$ cat src/rtl/seq_serializer.sv
// Parallel-to-serial feeder for the serial sequence detector.
// A one-word hold buffer lets back-to-back words stream with no idle bit between them.
module seq_serializer #(
    parameter int WIDTH     = 8,
    parameter bit MSB_FIRST = 1'b1
) (
    input  logic             clk,
    input  logic             rst,
    input  logic [WIDTH-1:0] data_in,
    input  logic             load_valid,
    output logic             load_ready,
    output logic             out,
    output logic             out_valid,
    output logic             frame_start,
    output logic             busy
);

    localparam int               CNT_W = (WIDTH > 1) ? $clog2(WIDTH) : 1;
    localparam logic [CNT_W-1:0] LAST  = CNT_W'(WIDTH - 1);

    typedef enum logic {
        IDLE  = 1'b0,
        SHIFT = 1'b1
    } state_t;

    state_t           r_state;
    state_t           w_state_nxt;
    logic [WIDTH-1:0] r_sreg;
    logic [WIDTH-1:0] w_sreg_nxt;
    logic [WIDTH-1:0] r_hold;
    logic [WIDTH-1:0] w_hold_nxt;
    logic [CNT_W-1:0] r_cnt;
    logic [CNT_W-1:0] w_cnt_nxt;
    logic             r_hold_full;
    logic             w_hold_full_nxt;

    logic             w_accept;
    logic             w_last;
    logic             w_out_bit;
    logic [WIDTH-1:0] w_shifted;

    // rst gates load_ready so nothing can be accepted while reset is held
    assign load_ready = rst & ~r_hold_full;
    assign w_accept   = load_valid & load_ready;
    assign w_last     = (r_cnt == LAST);

    assign w_out_bit  = MSB_FIRST ? r_sreg[WIDTH-1] : r_sreg[0];
    assign w_shifted  = MSB_FIRST ? (r_sreg << 1) : (r_sreg >> 1);

    assign out_valid   = (r_state == SHIFT);
    assign out         = (r_state == SHIFT) & w_out_bit;
    assign frame_start = (r_state == SHIFT) & (r_cnt == '0);
    assign busy        = (r_state == SHIFT) | r_hold_full;

    always_ff @(posedge clk or negedge rst) begin
        if (!rst) begin
            r_state     <= IDLE;
            r_sreg      <= '0;
            r_hold      <= '0;
            r_cnt       <= '0;
            r_hold_full <= 1'b0;
        end else begin
            r_state     <= w_state_nxt;
            r_sreg      <= w_sreg_nxt;
            r_hold      <= w_hold_nxt;
            r_cnt       <= w_cnt_nxt;
            r_hold_full <= w_hold_full_nxt;
        end
    end

    always_comb begin
        w_state_nxt     = r_state;
        w_sreg_nxt      = r_sreg;
        w_hold_nxt      = r_hold;
        w_cnt_nxt       = r_cnt;
        w_hold_full_nxt = r_hold_full;

        case (r_state)
            IDLE: begin
                if (w_accept) begin
                    w_sreg_nxt  = data_in;
                    w_cnt_nxt   = '0;
                    w_state_nxt = SHIFT;
                end
            end
            SHIFT: begin
                if (!w_last) begin
                    w_sreg_nxt = w_shifted;
                    w_cnt_nxt  = r_cnt + CNT_W'(1);
                    if (w_accept) begin
                        w_hold_nxt      = data_in;
                        w_hold_full_nxt = 1'b1;
                    end
                // Last bit: a held word wins over a fresh one (load_ready is low then anyway)
                end else if (r_hold_full) begin
                    w_sreg_nxt      = r_hold;
                    w_cnt_nxt       = '0;
                    w_hold_full_nxt = 1'b0;
                end else if (w_accept) begin
                    w_sreg_nxt = data_in;
                    w_cnt_nxt  = '0;
                end else begin
                    w_sreg_nxt  = w_shifted;
                    w_state_nxt = IDLE;
                end
            end
            default: w_state_nxt = IDLE;
        endcase
    end

endmodule

$ cat config.mk
export PLATFORM = asap7
export DESIGN_NAME = seq_serializer
export DESIGN_NICKNAME = d
export VERILOG_FILES = /design/src/rtl/seq_serializer.sv
export SDC_FILE = /design/constraint.sdc
export NUM_CORES = 1
export LEC_CHECK = 0
export BUFFER_PORTS_ARGS = -buffer_cell BUFx2_ASAP7_75t_R
export CORE_ASPECT_RATIO = 0.6
export CORE_MARGIN = 1
export CORE_UTILIZATION = 45
export CORNER = WC
export CTS_CLUSTER_DIAMETER = 5
export DETAILED_ROUTE_END_ITERATION = 12
export PLACE_DENSITY = 0.65
export SETUP_SLACK_MARGIN = 10.0
export SKIP_LAST_GASP = 1
export SLEW_MARGIN = 10
export SYNTH_ARGS = -nofsm -noshare
export SYNTH_HDL_FRONTEND = slang
export SYNTH_SLANG_ARGS = --single-unit
export TNS_END_PERCENT = 50
$ cat constraint.sdc
# times in ps, capacitances in fF
create_clock -name clk -period 670 [get_ports clk]
set_input_delay 67 -clock clk [delete_from_list [all_inputs] [get_ports clk]]
set_output_delay 67 -clock clk [all_outputs]
set_load 2 [all_outputs]
* Yosys cells after proc, flatten, opt, wreduce, memory -nomap -nowiden
Cells that the tools add are included.
Storage, ports and cells: register bits 21, output and inout bits 5, logic and storage cells 35, input bits 11
Operators by class: bitwise logic cells 8, add/sub/neg operators 1, mux-type cells 15, eq/ne operators 2, reduce and logical (&&, ||, !) cells 4
Operators with widths (number):
- two-way mux 8 bit | 4
- case mux 8 bit (2 select lines) | 1
- two-way mux 3 bit | 3
- case mux 3 bit (2 select lines) | 1
- two-way mux 1 bit | 5
- AND 1 bit | 4
- adder 3 x 1 -> 3 bit, second input constant | 1
- == test 3 bit, second input constant | 1
- zero test 3 bit | 1
- inverter 1 bit | 3
- AND reduction 3 bit | 1
- inequality test 2 bit, second input constant | 1
- case mux 1 bit (2 select lines) | 1
- AND reduction 2 bit | 1
- nonzero test 2 bit | 1
- OR 1 bit | 1

* Logic depth before layout (Yosys ltp)
Gate-level depths: netlist of run 1.
depth in word-level cells 7, gate-level depth with buffers 7, depth with buffers taken out 4

* Least setup slack after synthesis of run 1
Ideal clock, no wire load.
kind register to register, start point reg r_cnt[0], end point reg r_sreg[1], slack 305.7 ps, arrival 328.9 ps, required time 634.6 ps, stages on the path, launching flop included 7, clock period less this slack 364.3 ps, library setup time 35.4 ps, cells stage by stage DFFASRHQNx1 -> BUFx6f -> OR3x2 -> OR3x1 -> BUFx6f -> OAI22x1 -> AO221x2
Between the ends: word-level cells in the longest chain between the ends 3
RTL lines:
- from (decl) | line 32 | logic [CNT_W-1:0] r_cnt;
- from (signal assigned) | line 66 | r_cnt <= w_cnt_nxt;
- == test 3 bit | line 45 | assign w_last = (r_cnt == LAST);
- two-way mux 8 bit | line 87 | if (!w_last) begin
- case mux 8 bit (2 select lines) | line 78 | case (r_state)
- to (signal assigned) | line 64 | r_sreg <= w_sreg_nxt;
- to (decl) | line 28 | logic [WIDTH-1:0] r_sreg;
No other way between the ends. A chain may end at the register's enable or synchronous reset.

* Worst setup path after layout of run 1
start point reg r_hold_full, end point reg r_hold[6]
Between the ends: word-level cells in the longest chain between the ends 4
RTL lines:
- from (decl) | line 34 | logic r_hold_full;
- from (signal assigned) | line 67 | r_hold_full <= w_hold_full_nxt;
- inverter 1 bit | line 43 | assign load_ready = rst & ~r_hold_full;
- AND 1 bit | line 43
- AND 1 bit | line 44 | assign w_accept = load_valid & load_ready;
- AND reduction 3 bit (no line)
- to (signal assigned) | line 65 | r_hold <= w_hold_nxt;
- to (decl) | line 30 | logic [WIDTH-1:0] r_hold;
No other way between the ends.

==> metrics, run 1 <==
FMAX 1.995 GHz; setup TNS 0 ps; syn avg cell area 0.1611 um^2; placer congestion estimate 0.5129; Required @ worst endpoint 714 ps; CTS root buf BUFx2; DRT Pass-1 Iters 2; die width 9.839 um; register area share after synthesis 47.98%; M3 wire length 134 um; synth unique cells 25; LEAKAGE 156.4 nW; worst slew pin tran 220.9 ps; area used by multi-input combinational logic 7.028 um^2; M2 Wirelength 130 um; final slew viol count 0; max_cap viols 0; core area 35.69 um^2; first-pass GRT wire length 494 um; initial core utilization 46.49%; critical-path maximum fanout 16; CTS Buf Count 3; nets@finish 145; share of layout cells above drive strength 1 32.33%; row count 17; Core Util, Final 52.66%; io pins 16; largest net degree at the start of global routing 24; final wirelength 294 um; Setup Fix Bufs, Post-CTS 0; CTS tree built; GR Overflow Total 0; status finished clean; DR vias 1107; Area contributors post-synth DFFASRHQNx1 (48%), AO221x2 (6.8%), NAND2x1 (6.3%), OAI22x1 (6.2%), OA21x2 (5.5%); worst skew pair latency 70 ps; Register Area 7.961 um^2; Crit Path Class flop to flop; Comb power frac 42.6%; Hold-fix buffers, CTS 0; arrival time at the worst endpoint 546 ps; routed wl M4 23 um; Max rail drop VDD 1.513 mV; DR WL/cell 1.760 um; Final period util 74.82%; placed cell area 18.50 um^2; Mapped Area 16.59 um^2; Clock Pin Slew Worst Setup and Hold Paths 55 ps; headroom to the max-slew limit 30.96%; Hold Vio Cnt, Final 0; CP endpoint kind flop; Final Setup Violations 0; Clock power frac 9.8%; synthesized instance count 103; DP HPWL 209.5 um; CTS resizes 0; DR vias/cell 6.629; Flop pwr share 47.6%; DR iter-0 viols 14; Worst Hold Class input pin to flop; Antenna Nets Post-Route 0; H-tree levels 1; switching power 0.05265 mW; Worst setup SP type flop; setup skew after layout 6.640 ps; clk buf depth 2; post-synthesis register bit count 21; fill cell count 194; die area 65.95 um^2; Int Pwr 0.08302 mW; CTS sink cnt 21; min Tclk post-route 501.3 ps; post-synth top area cell DFFASRHQNx1; ant diodes 0; Sw Share 38.76%; post-route cell area 18.79 um^2; Total GRT Usage 6.079%; drc violations 0; I/O Buffers 15; Synth Warn # 1; via count of the first global-routing pass 1014; top-area cell type share of the netlist area 47.98%; synth-to-layout area growth 13.27%; Die H 6.703 um; Pwr Density 7228 nW/um^2; RSZ-0062 raised after global routing no
registers in the layout, indices dropped and copies added, names as in the netlist:
signal	count
r_hold	8
r_sreg	8
r_cnt	3
out_valid	1
r_hold_full	1
path summary, 6_finish.rpt:
path	startpoint	cells past startpoint	slack, ps	endpoint
max	r_hold_full	3	169	r_hold[6]
min	data_in[2]	2	24	r_hold[2]
max reg2reg	r_hold_full	3	169	r_hold[6]
min reg2reg	r_hold[6]	2	105	r_hold[6]
max in group asynchronous	rst	2	580	r_hold[6]
min in group asynchronous	rst	2	42	r_sreg[3]
per-stage QoR:
step                      power (mW)  worst slack [ps]  instances  hold slack [ps]
final                         0.1358             168.7        167            23.53
after global routing          0.1414             148.8        167            18.70
after CTS                     0.1361             170.3        167            21.39
after detailed placement      0.1230             182.2        163            106.1
after global placement        0.1222             196.9        163            106.9
after floorplan               0.1215             305.7        123            38.75
kinds of logic after synthesis:
kind of cell	count (synthesis)	synth area share, %
flops	21	47.98
buf+inv	20	9.402
compound gates	36	27.42
other cells	1	0.2636
simple gates	25	14.94
final cells by class:
type                            instances  area share (%)
Tap cell                               34           5.275
Timing Repair Buffer                   16           6.206
Sequential cell                        21           42.36
Multi-Input combinational cell         61           37.39
Tie cell                               21           4.888
Clock buffer                            4           1.552
Inverter                               10           2.327
layout by cell type, fill, tap and decap left out:
master / synthesis / final
NAND3x1: 1 / 1
NOR2x2: 1 / 1
TIEHIx1: 1 / 21
OR3x2: 1 / 1
AND2x2: 3 / 3
OA21x2: 9 / 9
DFFASRHQNx1: 21 / 21
AO221x2: 7 / 7
NAND2x2: 1 / 1
BUFx2: 1 / 20
NOR3x1: 1 / 1
NOR2x1: 2 / 2
AOI21x1: 3 / 3
OR3x1: 2 / 2
OA22x2: 1 / 1
AND4x1: 1 / 1
OAI22x1: 7 / 7
OAI21x1: 4 / 4
AO32x1: 3 / 3
NAND2x1: 12 / 12
INVx1: 10 / 10
AO21x1: 2 / 2
critical path, cell delays in order, from the launching register on:
cell and delay [ps]:
DFFASRHQNx1 153, NAND3x1 112, OR3x1 138, OA21x2 68
metal layers:
metal,global-route usage (%),share of wire (%),vias up
M1,-,-,397
M2,15.20,44,641
M3,10.85,46,56
M4,2.445,7.8,13
M5,1.316,2.0,0
M6,0,0,0
M7,0,0,-
power by group through the flow:
stage               Sequential [mW]  Clock, mW  Combinational (mW)
detailed placement           0.0655          0              0.0575
global route                 0.0659     0.0144              0.0610
CTS                          0.0646     0.0137              0.0578
finish                       0.0646     0.0134              0.0578
global placement             0.0653          0              0.0569
floorplan                    0.0573          0              0.0641
synthesized netlist by cell type, drive strengths merged:
cell type and n:
DFFASRHQN 21, NAND2 13, BUF 10, INV 10
OA21 9, AO221 7, OAI22 7, OAI21 4
AND2 3, AO32 3, AOI21 3, NOR2 3
OR3 3, AO21 2, AND4 1, NAND3 1
NOR3 1, OA22 1, TIEHI 1
Note: power is estimated with default switching activity, not from simulation.
==> run 2, diff against run 1 <==
--- a/config.mk
+++ b/config.mk
@@ -12,7 +12,7 @@
 export CORNER = WC
 export CTS_CLUSTER_DIAMETER = 5
 export DETAILED_ROUTE_END_ITERATION = 12
-export PLACE_DENSITY = 0.65
+export PLACE_DENSITY = 0.68
 export SETUP_SLACK_MARGIN = 10.0
 export SKIP_LAST_GASP = 1
 export SLEW_MARGIN = 10
==> constraint.sdc (replaced) <==
# times in ps, capacitances in fF
create_clock -name clk -period 450 [get_ports clk]
set_input_delay 45 -clock clk [delete_from_list [all_inputs] [get_ports clk]]
set_output_delay 45 -clock clk [all_outputs]
set_load 2 [all_outputs]
==> run 2 against run 1 <==
Compared with the run above: utilization grew 3.1 points; hold slack lost 19 ps; clock power grew 45%; critical path depth is the same; count of clock-buffer cells in the layout is the same; register-to-register slack lost 87 ps; largest power group is now combinational cells.
==> metrics, run 2 (same netlist as run 1, synthesis figures left out) <==
fill cell count 198 (+2.1%); commonest non-fill, non-tap cells in the layout BUFx2 (34), DFFASRHQNx1 (21), TIEHIx1 (21), NAND2x1 (12), INVx1 (10); CTS resizes 0 (unchanged); max_cap viols 0 (unchanged); setup skew after layout 6.811 ps (+0.1711 ps); die area 65.95 um^2 (unchanged); hold_ws 4.151 ps (-19.38 ps); nets@finish 160 (+10%); synth-to-layout area growth 19.95%; worst slew pin tran 121.4 ps (-99.50 ps); Crit Path Class flop to output port; min setup slack post-route 49.84 ps (-118.8 ps); Largest regs r_hold (8), r_sreg (8), r_cnt (3); post-route cell area 19.90 um^2 (+5.9%); DR vias/cell 6.275 (-5.3%); setup TNS 0 ps (unchanged); LEAKAGE 172.3 nW (+10%); DR iter-0 viols 33 (+19); RSZ-0062 raised after global routing no; switching power 0.07911 mW (+50%); Total Power 0.2073 mW (+53%); clk buf depth 2 (unchanged); min Tclk post-route 400.2 ps; Worst setup SP type flop; CTS root buf BUFx2; ant diodes 0 (unchanged); placed cell area 19.03 um^2 (+2.8%); Hold Vio Cnt, Final 0 (unchanged); row count 17 (unchanged); H-tree levels 1 (unchanged); headroom to the max-slew limit 62.05% (+31 points); I/O Buffers 15 (unchanged); largest net degree at the start of global routing 18 (-25%); placed cells 170 (+4.3%); final wirelength 284 um (-3.4%); CTS sink cnt 21 (unchanged); core area 35.69 um^2 (unchanged); DR WL/cell 1.560 um (-11%); Comb power frac 49.6% (+7.0 points); Final Setup Violations 0 (unchanged); Die H 6.703 um (unchanged); first-pass GRT wire length 466 um (-5.7%); placer congestion estimate 0.5230 (+2.0%); Clock Pin Slew Worst Setup and Hold Paths 51 ps (-3 ps); drc violations 0 (unchanged); Setup Fix Bufs, Post-CTS 0 (unchanged); status finished clean; CTS Buf Count 3 (unchanged); initial core utilization 46.49% (unchanged); CTS tree built; Pwr Density 10420 nW/um^2 (+44%); CP endpoint kind output port; FMAX 2.499 GHz; via count of the first global-routing pass 1011 (-0.30%); Max rail drop VDD 2.387 mV (+58%); Setup WS pre-CTS 77.57 ps (-104.6 ps); commonest non-fill, non-tap cell in the layout BUFx2; share of layout cells above drive strength 1 39.19% (+6.9 points); Flop pwr share 41.1% (-6.5 points); Final period util 88.92%; Sw Share 38.16% (-0.60 points); die width 9.839 um (unchanged); DRT Pass-1 Iters 2 (unchanged); critical-path maximum fanout 8 (-8); Core Util, Final 55.76% (+3.1 points); Int Pwr 0.1280 mW (+54%); io pins 16 (unchanged); Required @ worst endpoint 405 ps (-309 ps); Antenna Nets Post-Route 0 (unchanged); final slew viol count 0 (unchanged); DP HPWL 221.9 um (+5.9%); GR Overflow Total 0 (unchanged); arrival time at the worst endpoint 355 ps (-190 ps); fin cells 182 (+9.0%); Clock power frac 9.3% (-0.5 points); worst skew pair latency 69 ps (about the same); DR vias 1142 (+3.2%); Worst Hold Class input pin to flop; Hold-fix buffers, CTS 1 (+1); Total GRT Usage 5.689% (-0.39 points)
run 2: changes by cell type in the layout (fill, tap and decap cells not counted):
cell	previous run	this run
BUFx2	20	34
BUFx3	0	1
run 2: power groups by stage:
stage / logic (mW) / registers (mW) / clock network (mW)
after floorplan: 0.0954 / 0.0854 / 0
after global placement: 0.100 / 0.0863 / 0
after detailed placement: 0.102 / 0.0866 / 0
after CTS: 0.102 / 0.0853 / 0.0200
after global routing: 0.108 / 0.0864 / 0.0210
final: 0.103 / 0.0852 / 0.0194
run 2: final cells by class:
| cell class | instances | area, um^2 | area share [%] |
|---|---|---|---|
| clock buffer | 4 | 0.2916 | 1.465 |
| sequential | 21 | 7.961 | 40.00 |
| timing repair buffer | 31 | 2.274 | 11.43 |
| tie | 21 | 0.9185 | 4.615 |
| inverter | 10 | 0.4374 | 2.198 |
| tap | 34 | 0.9914 | 4.982 |
| multi-input combinational | 61 | 7.028 | 35.31 |
run 2: worst max-delay path, stage by stage (launching register included):
cell and delay (ps):
DFFASRHQNx1 135, INVx1 62, AND4x1 56, BUFx2 33
run 2: per-layer routing:
layer	vias up	wire length [um]	track usage, %
M7	-	0	0
M6	0	0	0
M5	0	8	1.247
M4	15	24	2.873
M3	67	128	10.80
M2	633	123	12.98
M1	427	-	-
run 2: worst paths after layout:
check	cells after the start	startpoint	to	slack, ps
max	3	out_valid	frame_start	50
min in group asynchronous	3	rst	r_cnt[0]	22
min reg2reg	2	r_sreg[6]	r_sreg[6]	107
max reg2reg	6	r_cnt[0]	r_hold[3]	81
min	2	data_in[0]	r_hold[0]	4
max in group asynchronous	4	rst	r_hold[4]	317
==> run 3, diff against run 2 <==
--- a/config.mk
+++ b/config.mk
@@ -7,12 +7,13 @@
 export LEC_CHECK = 0
 export BUFFER_PORTS_ARGS = -buffer_cell BUFx2_ASAP7_75t_R
 export CORE_ASPECT_RATIO = 0.6
-export CORE_MARGIN = 1
+export CORE_MARGIN = 1.5
 export CORE_UTILIZATION = 45
 export CORNER = WC
 export CTS_CLUSTER_DIAMETER = 5
 export DETAILED_ROUTE_END_ITERATION = 12
 export PLACE_DENSITY = 0.68
+export REMOVE_ABC_BUFFERS = 1
 export SETUP_SLACK_MARGIN = 10.0
 export SKIP_LAST_GASP = 1
 export SLEW_MARGIN = 10
==> run 3 against run 2 <==
Compared with the run above: die area up 27%; routed wire length rose by 3.9%; cell count grew 2.2%; setup slack gained 7.5 ps; count of clock-buffer cells in the layout did not move; via count decreased by 0.44%; flip-flop and latch count stayed put; critical endpoint unchanged; highest routed layer unchanged.
==> metrics, run 3 (same netlist as run 1, synthesis figures left out) <==
Hold Vio Cnt, Final 0 (unchanged); nets@finish 166 (+3.8%); headroom to the max-slew limit 62.34% (+0.29 points); Flop pwr share 38.8% (-2.3 points); Crit Path Class flop to output port; WHS Path Cells 2 (unchanged); Core Util, Final 60.76% (+5.0 points); row count 16 (-1); CP endpoint kind output port; CTS sink cnt 21 (unchanged); die area 83.49 um^2 (+27%); synth-to-layout area growth 23.02%; crit-path cells INVx1 -> AND4x1 -> BUFx2; status finished clean; Die H 7.703 um (+15%); GR Overflow Total 0 (unchanged); FMAX 2.547 GHz (+1.9%); arrival time at the worst endpoint 348 ps (-8 ps); clk buf depth 2 (unchanged); initial core utilization 49.39% (+2.9 points); Largest regs r_hold (8), r_sreg (8), r_cnt (3); CTS tree built; Worst Hold Class input pin to flop; cells on worst reg2reg path 6 (unchanged); Pwr Density 10720 nW/um^2 (+2.9%); DP HPWL 215.5 um (-2.9%); CTS resizes 0 (unchanged); Clock Pin Slew Worst Setup and Hold Paths 52 ps (about the same); Hold Path Sink r_hold[3]; worst r2r dst r_hold[2]; WP depth 3 (unchanged); RSZ-0062 raised after global routing no; Final Setup Violations 0 (unchanged); drc violations 0 (unchanged); first-pass GRT wire length 495 um (+6.2%); Max rail drop VDD 2.268 mV (-5.0%); largest net degree at the start of global routing 17 (-1); ant diodes 0 (unchanged); setup skew after layout 10.01 ps (+3.196 ps); final slew viol count 0 (unchanged); Sw Share 37.22% (-0.94 points); H-tree levels 1 (unchanged); via count of the first global-routing pass 1034 (+2.3%); share of layout cells above drive strength 1 41.56% (+2.4 points); placer congestion estimate 0.4932 (-5.7%); delay-heaviest family, CP flip-flops; DRT Pass-1 Iters 3 (+1); CP max stage cell DFFASRHQNx1; LEAKAGE 184.1 nW (+6.8%); DR iter-0 viols 27 (-18%); CTS Buf Count 3 (unchanged); Worst setup SP type flop; commonest non-fill, non-tap cell in the layout BUFx2; FF-to-FF Start r_cnt[0]; min Tclk post-route 392.6 ps (-7.508 ps); die width 10.84 um (+10%); Max stage delay on crit path 129 ps (-6 ps); DR WL/cell 1.586 um (+1.6%); Reg2Reg Setup Slack 65 ps (-17 ps); Worst Setup SP out_valid; worst skew pair latency 71 ps (+3 ps); fill cell count 188 (-5.1%); setup TNS 0 ps (unchanged); Clock power frac 11.9% (+2.6 points); Buf+Inv Stages, Crit Path 2 (unchanged); commonest non-fill, non-tap cells in the layout BUFx2 (39), DFFASRHQNx1 (21), TIEHIx1 (21), NAND2x1 (12), INVx1 (10); DR vias 1137 (-0.44%); Total GRT Usage 4.476% (-1.2 points); Required @ worst endpoint 405 ps (about the same); switching power 0.08147 mW (+3.0%); max_cap viols 0 (unchanged); Antenna Nets Post-Route 0 (unchanged); final wirelength 295 um (+3.9%); critical-path maximum fanout 7 (-1); worst slew pin tran 120.5 ps (-0.9192 ps); core area 33.59 um^2 (-5.9%); Comb power frac 49.4% (-0.2 points); io pins 16 (unchanged); I/O Buffers 15 (unchanged); DR vias/cell 6.113 (-2.6%); HP Start data_in[3]; Int Pwr 0.1372 mW (+7.2%); Final period util 87.25% (-1.7 points); CTS root buf BUFx2
-- run 3: cell types whose count changed in the layout (fill, tap and decap cells not counted) --
cell | before | now
BUFx10 | 0 | 1
BUFx2 | 34 | 39
-- run 3: how the worst max path moves through the flow --
stage	endpoint	slack, ps
6_report	frame_start	57
2_1_floorplan	r_hold[0]	9
3_3_place_gp	r_hold[0]	87
5_1_grt	frame_start	40
3_5_place_dp	r_sreg[1]	85
4_1_cts	frame_start	20
-- run 3: layer usage --
layer	part of all wire (%)	wire (um)	global-route usage (%)	vias to the layer above
M7	0	0	0	-
M6	0	0	0	0
M5	3.7	11	1.024	0
M4	10	30	2.075	11
M3	45	132	7.886	70
M2	41	121	10.84	617
M1	-	-	-	439
-- run 3: final cells by class --
cell class | count | area, um^2 | area share [%]
clock buffer | 4 | 0.4228 | 2.071
inverter | 10 | 0.4374 | 2.143
multi-input combinational | 61 | 7.028 | 34.43
sequential | 21 | 7.961 | 39.00
tap | 32 | 0.9331 | 4.571
tie | 21 | 0.9185 | 4.500
timing repair buffer | 37 | 2.712 | 13.29
-- run 3: timing repair --
item,in CTS,in global routing
hold buffers,6,3
hold endpoints to repair,15,3
endpoints found under the setup margin,0,1
setup buffers,0,5
-- run 3: power by group through the flow --
stage | clock (mW) | combinational, mW | sequential [mW]
after floorplan | 0 | 0.0717 | 0.0943
after global placement | 0 | 0.0995 | 0.0875
after detailed placement | 0 | 0.101 | 0.0875
after CTS | 0.0264 | 0.102 | 0.0862
after global routing | 0.0275 | 0.114 | 0.0860
final | 0.0260 | 0.108 | 0.0848
-- run 3: through the flow --
step,worst slack (ps),instance area [um^2],hold slack (ps),power (mW),cells
6_report,57.35,20.41,4.830,0.2189,186
5_1_grt,39.64,20.41,0.2649,0.2272,186
4_1_cts,19.89,19.83,1.734,0.2146,178
3_5_place_dp,84.60,18.97,62.40,0.1884,168
3_3_place_gp,87.17,18.97,62.17,0.1870,168
2_1_floorplan,8.818,16.34,16.75,0.1660,113
